<file path="src/rtl/neuron_mac.sv">
// Single-neuron MAC stage: fetches NUM_INPUTS weights plus a bias from an external BRAM,
// accumulates weight*activation products over an input stream, adds the bias and applies saturating ReLU.
module neuron_mac #(
    parameter int NUM_INPUTS = 4,
    parameter int WORD_LEN   = 16,
    parameter int FRAC_BITS  = 8,
    parameter int ACC_LEN    = 40
) (
    input  logic                              clk_i,
    input  logic                              reset_ni,
    input  logic                              start_i,
    output logic                              busy_o,
    output logic                              w_ena_o,
    output logic [$clog2(NUM_INPUTS+1)-1:0]   w_addr_o,
    input  logic [WORD_LEN-1:0]               w_data_i,
    input  logic                              x_valid_i,
    output logic                              x_ready_o,
    input  logic [WORD_LEN-1:0]               x_data_i,
    output logic                              y_valid_o,
    input  logic                              y_ready_i,
    output logic [WORD_LEN-1:0]               y_data_o
);

    localparam int AW = $clog2(NUM_INPUTS + 1);
    localparam logic [AW-1:0] LAST_K = AW'(NUM_INPUTS);
    localparam int PW = 2 * WORD_LEN;

    typedef enum logic [2:0] {
        IDLE,
        FETCH,
        LOAD,
        MAC,
        BIAS,
        DONE
    } state_t;

    state_t                     r_state;
    logic [AW-1:0]              r_k;
    logic signed [ACC_LEN-1:0]  r_acc;
    logic [WORD_LEN-1:0]        r_weight;
    logic                       r_busy;
    logic                       r_wEna;
    logic [AW-1:0]              r_wAddr;
    logic                       r_xReady;
    logic                       r_yValid;
    logic [WORD_LEN-1:0]        r_yData;

    logic signed [PW-1:0]       w_xExt;
    logic signed [PW-1:0]       w_wExt;
    logic signed [PW-1:0]       w_prod;
    logic signed [ACC_LEN-1:0]  w_prodExt;
    logic signed [ACC_LEN-1:0]  w_biasExt;
    logic signed [ACC_LEN-1:0]  w_accMac;
    logic signed [ACC_LEN-1:0]  w_accBias;
    logic signed [ACC_LEN-1:0]  w_shift;
    logic [AW-1:0]              w_kNext;
    logic [WORD_LEN-1:0]        w_satY;

    // Full-width signed product; operands fit so the low PW bits are exact
    assign w_xExt    = {{WORD_LEN{x_data_i[WORD_LEN-1]}}, x_data_i};
    assign w_wExt    = {{WORD_LEN{r_weight[WORD_LEN-1]}}, r_weight};
    assign w_prod    = w_xExt * w_wExt;
    assign w_prodExt = {{(ACC_LEN-PW){w_prod[PW-1]}}, w_prod};
    // Bias is aligned to the product's 2*FRAC_BITS binary point
    assign w_biasExt = {{(ACC_LEN-WORD_LEN-FRAC_BITS){r_weight[WORD_LEN-1]}}, r_weight, {FRAC_BITS{1'b0}}};
    assign w_accMac  = r_acc + w_prodExt;
    assign w_accBias = r_acc + w_biasExt;
    assign w_shift   = w_accBias >>> FRAC_BITS;
    assign w_kNext   = r_k + AW'(1);

    always_comb begin
        w_satY = w_shift[WORD_LEN-1:0];
        if (w_shift[ACC_LEN-1]) begin
            w_satY = '0;
        end else if (|w_shift[ACC_LEN-1:WORD_LEN-1]) begin
            w_satY = {1'b0, {(WORD_LEN-1){1'b1}}};
        end
    end

    always_ff @(posedge clk_i or negedge reset_ni) begin
        if (!reset_ni) begin
            r_state  <= IDLE;
            r_k      <= '0;
            r_acc    <= '0;
            r_weight <= '0;
            r_busy   <= 1'b0;
            r_wEna   <= 1'b0;
            r_wAddr  <= '0;
            r_xReady <= 1'b0;
            r_yValid <= 1'b0;
            r_yData  <= '0;
        end else begin
            case (r_state)
                IDLE: begin
                    if (start_i) begin
                        r_state <= FETCH;
                        r_k     <= '0;
                        r_acc   <= '0;
                        r_busy  <= 1'b1;
                        r_wEna  <= 1'b1;
                        r_wAddr <= '0;
                    end
                end
                FETCH: begin
                    r_wEna  <= 1'b0;
                    r_state <= LOAD;
                end
                LOAD: begin
                    r_weight <= w_data_i;
                    if (r_k < LAST_K) begin
                        r_state  <= MAC;
                        r_xReady <= 1'b1;
                    end else begin
                        r_state <= BIAS;
                    end
                end
                MAC: begin
                    if (x_valid_i) begin
                        r_acc    <= w_accMac;
                        r_k      <= w_kNext;
                        r_xReady <= 1'b0;
                        r_wEna   <= 1'b1;
                        r_wAddr  <= w_kNext;
                        r_state  <= FETCH;
                    end
                end
                BIAS: begin
                    r_acc    <= w_accBias;
                    r_yData  <= w_satY;
                    r_yValid <= 1'b1;
                    r_state  <= DONE;
                end
                DONE: begin
                    if (y_ready_i) begin
                        r_yValid <= 1'b0;
                        r_busy   <= 1'b0;
                        r_state  <= IDLE;
                    end
                end
                default: begin
                    r_state <= IDLE;
                end
            endcase
        end
    end

    assign busy_o    = r_busy;
    assign w_ena_o   = r_wEna;
    assign w_addr_o  = r_wAddr;
    assign x_ready_o = r_xReady;
    assign y_valid_o = r_yValid;
    assign y_data_o  = r_yData;

endmodule

</file>
<file path="config.mk">
export PLATFORM = ihp-sg13g2
export DESIGN_NAME = neuron_mac
export DESIGN_NICKNAME = d
export VERILOG_FILES = /design/src/rtl/neuron_mac.sv
export SDC_FILE = /design/constraint.sdc
export NUM_CORES = 1
export LEC_CHECK = 0
export BUFFER_PORTS_ARGS = -buffer_cell sg13g2_buf_2
export CORE_MARGIN = 20
export CORE_UTILIZATION = 40
export DETAILED_ROUTE_END_ITERATION = 10
export GPL_TIMING_DRIVEN = 0
export SYNTH_ARGS = -nofsm -noshare
export SYNTH_HDL_FRONTEND = slang
export SYNTH_SLANG_ARGS = --single-unit
</file>
<file path="constraint.sdc">
create_clock -name clk_i -period 4.5 [get_ports clk_i]
set_input_delay 0.225 -clock clk_i [delete_from_list [all_inputs] [get_ports clk_i]]
set_output_delay 0.225 -clock clk_i [all_outputs]
set_load 0.01 [all_outputs]
</file>
==> impl_metrics.py, run 1 <==
metrics = {
    "floorplan": {
        "rows": 87,
        "taps": 0,
        "coreArea_um2": 109000,
        "die-area_um2": 139000,
        "fp.dieW_um": 373,
        "initial_utilization_pct": 40.6,
        "die_height_um": 373,
        "ioPinCount": 60,
    },
    "clock_network": {
        "cts.sinks": 81,
        "clock_latency_ps": 250,
        "cts-buffers-inserted": 17,
        "htreeDepth": 4,
        "cts_root_buffer": "buf_16",
        "clk_pin_slew_ps": 30,
        "cts_buffer_depth": 2,
        "cts_tree": "done",
        "holdBufCountCts": 0,
    },
    "critical_path": {
        "reg2reg_depth": 39,
        "critPathLaunch": "x_data_i[2]",
        "slowest_delay_ps": 210,
        "reg2reg_to": "r_acc[37]",
        "regToRegStartpoint": "r_weight[12]",
        "critPathKind": "in2reg",
        "crit_arrival_ps": 5220,
        "crit_path_end_kind": "register",
        "startpoint_type": "input port",
        "critPathTopFamily": "compound AO/OA/AOI/OAI gates",
        "endpoint": "r_acc[37]",
        "cp_num_buf_inv": 16,
        "cp.depth": 43,
        "ff2ff_setup_slack_ps": -610,
        "cp_slowest_cell": "xnor2_1",
        "cp_max_fo": 8,
        "cp.required_ps": 4600,
    },
    "place": {
        "place_congestion": 0.522,
        "place_hpwl_um": 114000,
        "port_buffers": 41,
    },
    "synth": {
        "synth_area_per_cell_um2": 11.1,
        "ys_ff_latch": 81,
        "yosysSeqAreaShare_pct": 8.94,
        "synth_cells": 4000,
        "synth.distinct_cells": 40,
        "ys.flop_type": "dfrbpq_1",
        "syn-num-nets": 4037,
        "yosys_warnings": 1,
        "synth_area_um2": 44400,
    },
    "detailed_routing": {
        "route.detailed.drc": 0,
        "drt_iter0_markers": 2667,
        "viasPerCell": 6.62,
        "drt.antenna.violating_nets": 0,
        "vias": 30700,
        "firstDrtPassIters": 7,
        "wl_um": 140000,
        "wl_per_cell_um": 30.2,
    },
    "timing": {
        "fin_worst_skew_ps": 23.8,
        "period_share_pct": 114,
        "slew_headroom_pct": 80.7,
        "hold_viol": 0,
        "rsz0062_at_grt": "yes",
        "worst_slack_ps": -618,
        "drv_fanout": 1,
        "fmax_mhz": 195,
        "finalSetupViolCount": 32,
        "whs_ps": 153,
        "tightest_slew_ps": 483,
        "slew_viol_final": 0,
        "period_needed_ps": 5120,
    },
    "flow_run": {
        "drv_cap": 0,
    },
    "global_route": {
        "grt_pass1_wl_um": 201000,
        "grt_pass1_vias": 27600,
        "grt_use_total_pct": 12.6,
        "antenna_found_initial": 1,
        "grt_start_max_net_pins": 17,
        "overflow": 0,
    },
    "outcome": {
        "outcome": "finished, violations left",
        "violations": "fanout limit, setup timing",
    },
    "hold_path": {
        "timing.hold.worst_path_depth": 3,
        "min_path_type": "in2reg",
    },
    "final_layout": {
        "drive_gt1_share_pct": 13.1,
        "n_fill_cell": 6894,
        "diodes": 0,
        "area_growth_pct": 17.1,
        "nNetsFinal": 4656,
    },
}
per-layer routing:
| layer | share of wire (%) | vias up | track usage [%] | wire length (um) |
|---|---|---|---|---|
| Metal2 | 45 | 14000 | 29.4 | 62600 |
| Metal5 | 0.96 | - | 0.177 | 1340 |
| Metal3 | 43 | 1856 | 20.2 | 60600 |
| Metal4 | 11 | 131 | 1.59 | 15100 |
| Metal1 | - | 14700 | - | - |
what timing repair did:
| action | CTS | global route |
|---|---|---|
| resized for setup | 231 | 193 |
| setup endpoints to repair | 39 | 39 |
| pin swaps | 127 | 199 |
| setup buffers | 228 | 157 |
kinds of logic after synthesis:
group	share of synthesized area (%)
buffers and inverters	13.8
other	0.0163
and+or+nand+nor	30.1
AOI/OAI and AO/OA	22.9
muxes	2.17
xor gates and xnor gates	22.1
DFF	8.94
per-stage QoR:
step | area, um2 | util (%) | setup TNS [ps] | std cells | worst slack, ps
after detailed placement | 46500 | 42.5 | -48850 | 4274 | -1760
after global routing | 52000 | 47.5 | -18070 | 4632 | -888
after floorplan | 44400 | - | 0 | 4000 | 338
after CTS | 50100 | 45.8 | -11850 | 4531 | -553
after global placement | 44800 | 40.9 | -13440 | 4041 | -793
final | 52000 | 47.5 | -9370 | 4632 | -618
state kept, by name, summed over array words and instances (netlist names):
signal and cells:
x_ready_o 1, w_ena_o 1, r_state 3, r_acc 40, w_addr_o 3, y_data_o 15, r_weight 16, y_valid_o 1
busy_o 1
worst register-to-register path: cells and delay by family, from the launching register on:
kind	cells	stage delay, ps
flops	1	170
xor+xnor	7	1160
simple gates	4	360
compound gates	15	1720
buf+inv	13	1590
cell type report:
cell class	count	area, um2	area share (%)
multi-input cells	3314	34800	67.0
repair buffers	617	6100	11.7
plain buffers	485	5650	10.9
flip-flops and latches	81	3980	7.65
clock buffers	17	771	1.48
inverters	102	572	1.10
clock inverters	15	81.6	0.157
tie cells	1	7.26	0.0140
how the worst min path moves through the flow:
stage                            from           to  slack [ps]
after floorplan              r_acc[3]     r_acc[3]         280
after global placement      x_ready_o    x_ready_o         270
after detailed placement    x_ready_o    x_ready_o         280
after CTS                 w_data_i[6]  r_weight[6]         110
after global routing      w_data_i[6]  r_weight[6]         140
final                     w_data_i[6]  r_weight[6]         150
cell usage after synthesis (55+ instances only):
cell	number	share of area (%)
inv_1	101	1.2
buf_8	60	3.2
nor2b_1	66	1.3
nand2_1	524	8.6
buf_2	86	1.8
xnor2_1	517	17
a221oi_1	64	2.1
nand4_1	69	1.7
nand2b_1	99	2.0
a22oi_1	122	3.0
dfrbpq_1	81	8.9
xor2_1	160	5.2
o21ai_1	469	9.6
nor3_1	87	1.8
a21o_1	80	2.3
or2_1	69	1.4
nand3_1	112	2.3
and2_1	93	1.9
buf_1	291	4.8
buf_4	55	1.8
nor2_1	301	4.9
a21oi_1	273	5.6
placed cells by master, fill, tap and decap left out, types with 81 or more instances in the layout:
master    netlist  routed
buf_8          60      95
and2_1         93      92
a21oi_1       273     236
buf_1         291     667
xnor2_1       517     517
a22oi_1       122     122
buf_4          55      90
inv_1         101     112
nand2b_1       99      99
nand2_1       524     506
nor2_1        301     285
nand3_1       112     112
nor3_1         87      81
xor2_1        160     160
buf_2          86     220
o21ai_1       469     469
Power of run 1 is left out: the tool's default activity adds up to more than one toggle a clock period on the data nets, which glitch-free logic cannot reach.
==> run 2, diff against run 1 <==
Settings changed: CTS_BUF_LIST set to sg13g2_buf_16, MAX_ROUTING_LAYER set to Metal4.
==> run 2 against run 1 <==
The run still ends with fanout limit, setup timing unresolved. Sequential share of layout area decreased by 0.12 points. Non-clock buffer count increased by 80. Critical path depth increased by 17. Worst hold slack about the same. Die area unchanged. Setup slack got worse by 6.4 ps. Critical path type unchanged. Highest routed layer is now Metal4.
==> impl_metrics.py, run 2 (synthesis results as in run 1) <==
metrics = {
    "place": {
        "place_hpwl_um": 114000,
        "placed_cells": 4274,
        "place_congestion": 0.648,
        "port_buffers": 41,
    },
    "final_layout": {
        "final_common_cell": "buf_1",
        "final_cell_mix": "739 x buf_1, 517 x xnor2_1, 501 x nand2_1",
        "instances_no_fill": 4712,
        "nNetsFinal": 4736,
        "n_fill_cell": 6832,
        "multiInputGateArea_um2": 34900,
        "diodes": 0,
        "largest_register": "r_acc",
        "largest_reg_flops": 40,
        "seqCellArea_um2": 3980,
        "drive_gt1_share_pct": 13.3,
        "area_growth_pct": 19.0,
    },
    "critical_path": {
        "slowest_delay_ps": 170,
        "crit_path_frequent_cell": "buf_1",
        "cp_max_fo": 8,
        "cp_slowest_cell": "xor2_1",
        "startpoint_type": "input port",
        "crit_path_end_kind": "register",
        "cp.required_ps": 4600,
        "crit_arrival_ps": 5220,
        "critPathKind": "in2reg",
    },
    "hold_path": {
        "min_path_type": "in2reg",
    },
    "timing": {
        "period_needed_ps": 5120,
        "slew_viol_final": 0,
        "fin_worst_skew_ps": 22.2,
        "fmax_mhz": 195,
        "worst_slack_ps": -624,
        "period_share_pct": 114,
        "hold_viol": 0,
        "drv_fanout": 1,
        "slew_headroom_pct": 81.7,
        "tightest_slew_ps": 458,
        "rsz0062_at_grt": "yes",
        "finalSetupViolCount": 32,
    },
    "detailed_routing": {
        "vias": 31000,
        "firstDrtPassIters": 7,
        "wl_um": 141000,
        "viasPerCell": 6.59,
        "drt_iter0_markers": 2545,
        "drt.antenna.violating_nets": 0,
        "route.detailed.drc": 0,
        "wl_per_cell_um": 29.9,
    },
    "global_route": {
        "antenna_found_initial": 0,
        "grt_pass1_wl_um": 202000,
        "overflow": 0,
        "grt_pass1_vias": 27800,
        "grt_use_total_pct": 17.4,
        "grt_start_max_net_pins": 17,
    },
    "floorplan": {
        "coreArea_um2": 109000,
        "initial_utilization_pct": 40.6,
        "rows": 87,
        "taps": 0,
        "die_height_um": 373,
        "fp.dieW_um": 373,
        "ioPinCount": 60,
        "die-area_um2": 139000,
    },
    "clock_network": {
        "holdBufCountCts": 0,
        "cts_buffer_depth": 2,
        "cts.sinks": 81,
        "htreeDepth": 4,
        "clk_pin_slew_ps": 30,
        "clock_latency_ps": 250,
        "cts-buffers-inserted": 17,
        "cts_root_buffer": "buf_16",
        "cts_tree": "done",
    },
    "flow_run": {
        "drv_cap": 0,
    },
    "outcome": {
        "violations": "fanout limit, setup timing",
        "outcome": "finished, violations left",
    },
}
-- run 2: cell types whose count changed in the layout (fill, tap and decap cells not counted), sizes merged --
cell | before | now
buf | 1119 | 1199
-- run 2: metal layers --
layer   track usage [%]  vias up  wire, um
Metal5                -        -         0
Metal4             1.15        0     15600
Metal3             20.4     1901     62200
Metal2             29.9    14300     63300
Metal1                -    14800         -
-- run 2: worst paths after layout --
check	startpoint	to	slack [ps]	cells after the start
setup reg to reg	r_weight[1]	r_acc[5]	-570	57
max in group asynchronous	reset_ni	r_state[2]	3200	5
min in group asynchronous	reset_ni	r_weight[0]	470	2
hold / removal	w_data_i[6]	r_weight[6]	150	3
setup / recovery	x_data_i[3]	r_acc[5]	-620	60
hold reg to reg	x_ready_o	x_ready_o	280	2
-- run 2: area by class of cell --
type | instances | share of cell area [%]
multi-input cells | 3314 | 66.0
repair buffers | 697 | 12.9
plain buffers | 485 | 10.8
flip-flops and latches | 81 | 7.53
clock buffers | 17 | 1.46
inverters | 102 | 1.08
clock inverters | 15 | 0.154
tie cells | 1 | 0.0137
-- run 2: metrics by stage --
stage	setup WS (ps)	hold slack (ps)	instance area [um2]	util, %	TNS (ps)
after floorplan	338	281	44400	-	0
after global placement	-793	274	44800	40.9	-13440
after detailed placement	-1760	277	46500	42.5	-48850
after CTS	-553	107	50100	45.8	-11850
after global routing	-884	140	52900	48.3	-17700
final	-624	153	52900	48.3	-9140
-- run 2: worst max-delay path, delay by kind of cell --
kind | cells | cell delay, ps
XOR/XNOR | 5 | 660
AO/OA/AOI/OAI | 2 | 160
buffers and inverters | 52 | 4020
AND/OR/NAND/NOR | 1 | 160
-- run 2: what timing repair did --
action | CTS | global route
setup buffers | 228 | 237
resized for setup | 231 | 237
pin swaps | 127 | 218
setup endpoints to repair | 39 | 39
Power of run 2 is left out for the same reason.
==> run 3, diff against run 2 <==
Settings changed: ABC_AREA set to 1, GPL_TIMING_DRIVEN 0 to not set, SKIP_CTS_REPAIR_TIMING set to 1.
==> run 3 against run 2 <==
The run ends with fanout limit unresolved. Core utilization down 4.4 points. Critical path depth down 8. Final cell count down 27%. Register-to-register slack better by 600 ps. Global-route usage down 6.0 points. Synthesized cell count down 21%. First-iteration DRC count down 69%. Highest routed layer unchanged.
==> impl_metrics.py, run 3 <==
metrics = {
    "outcome": {
        "outcome": "finished, violations left",
        "violations": "fanout limit",
    },
    "timing": {
        "rsz0062_at_grt": "yes",
        "slew_viol_final": 0,
        "whs_ps": 181,
        "fin_worst_skew_ps": 8.31,
        "slew_headroom_pct": 87.5,
        "drv_fanout": 1,
        "finalSetupViolCount": 0,
        "fmax_mhz": 224,
        "setup-tns-final_ps": 0,
        "tightest_slew_ps": 312,
        "period_needed_ps": 4470,
        "period_share_pct": 99.4,
        "hold_viol": 0,
    },
    "synth": {
        "ys.flop_type": "dfrbpq_1",
        "synth_commonest_cells": "502 x nand2_1, 407 x xnor2_1, 361 x inv_1",
        "syn-num-nets": 3214,
        "yosysSeqAreaShare_pct": 11.7,
        "synthMostInstantiatedCell": "nand2_1",
        "synth.distinct_cells": 35,
        "yosys_warnings": 1,
        "synth_area_um2": 34000,
        "synth_top_area_share_pct": 17.4,
        "synth_area_leaders": "xnor2_1 17%, dfrbpq_1 12%, xor2_1 11%",
        "ys_ff_latch": 81,
        "yosys.area.top_type": "xnor2_1",
        "synth_area_per_cell_um2": 10.7,
        "synth_cells": 3177,
    },
    "final_layout": {
        "drive_gt1_share_pct": 9.34,
        "nNetsFinal": 3472,
        "largest_reg_flops": 40,
        "seqCellArea_um2": 3990,
        "multiInputGateArea_um2": 26300,
        "final_cell_mix": "479 x nand2_1, 407 x xnor2_1, 374 x inv_1",
        "final_cell_area_um2": 36700,
        "largest_register": "r_acc",
        "area_growth_pct": 8.11,
        "n_fill_cell": 5505,
        "diodes": 0,
        "final_common_cell": "nand2_1",
    },
    "clock_network": {
        "clk_pin_slew_ps": 30,
        "htreeDepth": 4,
        "cts_tree": "done",
        "cts.sinks": 81,
        "cts_buffer_depth": 2,
        "cts-buffers-inserted": 17,
        "cts_root_buffer": "buf_16",
        "clock_latency_ps": 220,
    },
    "detailed_routing": {
        "viasPerCell": 5.64,
        "drt.antenna.violating_nets": 0,
        "vias": 19400,
        "wl_um": 72500,
        "route.detailed.drc": 0,
        "wl_per_cell_um": 21.0,
        "drt_iter0_markers": 801,
        "firstDrtPassIters": 5,
    },
    "critical_path": {
        "slowest_delay_ps": 210,
        "startpoint_type": "register",
        "critPathKind": "reg2reg",
        "cp_max_fo": 4,
        "crit_path_end_kind": "register",
        "cp.required_ps": 4600,
        "crit_arrival_ps": 4580,
        "cp_slowest_cell": "dfrbpq_2",
        "crit_path_frequent_cell": "buf_1",
    },
    "floorplan": {
        "coreArea_um2": 83600,
        "initial_utilization_pct": 40.6,
        "fp.dieW_um": 331,
        "taps": 0,
        "rows": 76,
        "die-area_um2": 110000,
        "ioPinCount": 60,
        "die_height_um": 331,
    },
    "global_route": {
        "grt_pass1_wl_um": 111000,
        "overflow": 0,
        "grt_start_max_net_pins": 17,
        "grt_use_total_pct": 11.4,
        "grt_pass1_vias": 18500,
        "antenna_found_initial": 0,
    },
    "place": {
        "port_buffers": 58,
        "place_hpwl_um": 60500,
        "dpl_cell_area_um2": 34300,
        "place_congestion": 0.593,
    },
    "flow_run": {
        "drv_cap": 0,
    },
    "hold_path": {
        "min_path_type": "in2reg",
    },
}
run 3: layout make-up:
class / instances / area share (%)
Multi-Input combinational cell: 2560 / 71.6
Inverter: 377 / 5.71
Sequential cell: 81 / 10.9
Timing Repair Buffer: 397 / 9.44
Clock inverter: 15 / 0.222
Tie cell: 1 / 0.0198
Clock buffer: 17 / 2.10
run 3: path summary, 6_finish.rpt:
kind	start	to	slack [ps]	depth (start not counted)
setup / recovery	r_weight[1]	y_data_o[3]	30	52
hold / removal	w_data_i[12]	r_weight[12]	180	3
setup reg to reg	r_weight[1]	y_data_o[3]	30	52
hold reg to reg	y_valid_o	y_valid_o	290	2
max in group asynchronous	reset_ni	r_weight[11]	3100	5
min in group asynchronous	reset_ni	r_acc[38]	270	1
run 3: worst max-delay path, delay by kind of cell (launching register included):
| kind | cells | cell delay (ps) |
|---|---|---|
| buf+inv | 44 | 3240 |
| compound gates | 3 | 330 |
| simple gates | 3 | 310 |
| xor+xnor | 2 | 250 |
| flops | 1 | 210 |
run 3: stage by stage:
step           util (%)  worst slack (ps)  instances
2_1_floorplan         -               700       3177
3_3_place_gp       41.0              93.9       3264
3_5_place_dp       41.0              45.3       3264
4_1_cts            42.1               124       3296
5_1_grt            43.9              -159       3448
6_report           43.9              26.0       3448
run 3: logic make-up (layout without fill, tap and decap cells):
family                    after synthesis  count (layout)  share of synthesized area, %
and+or+nand+nor                      1385            1385                          33.7
xor gates and xnor gates              665             665                          28.4
buffers and inverters                 535             806                          11.4
AOI/OAI and AO/OA                     508             508                          14.7
DFF                                    81              81                          11.7
muxes                                   2               2                         0.107
other                                   1               1                        0.0214
run 3: per-layer routing:
layer   routed length, um  GRT usage (%)
Metal2              37900           19.8
Metal3              31600           13.6
Metal4               3050         0.0729
Metal5                  0              -
Power of run 3 is left out for the same reason.
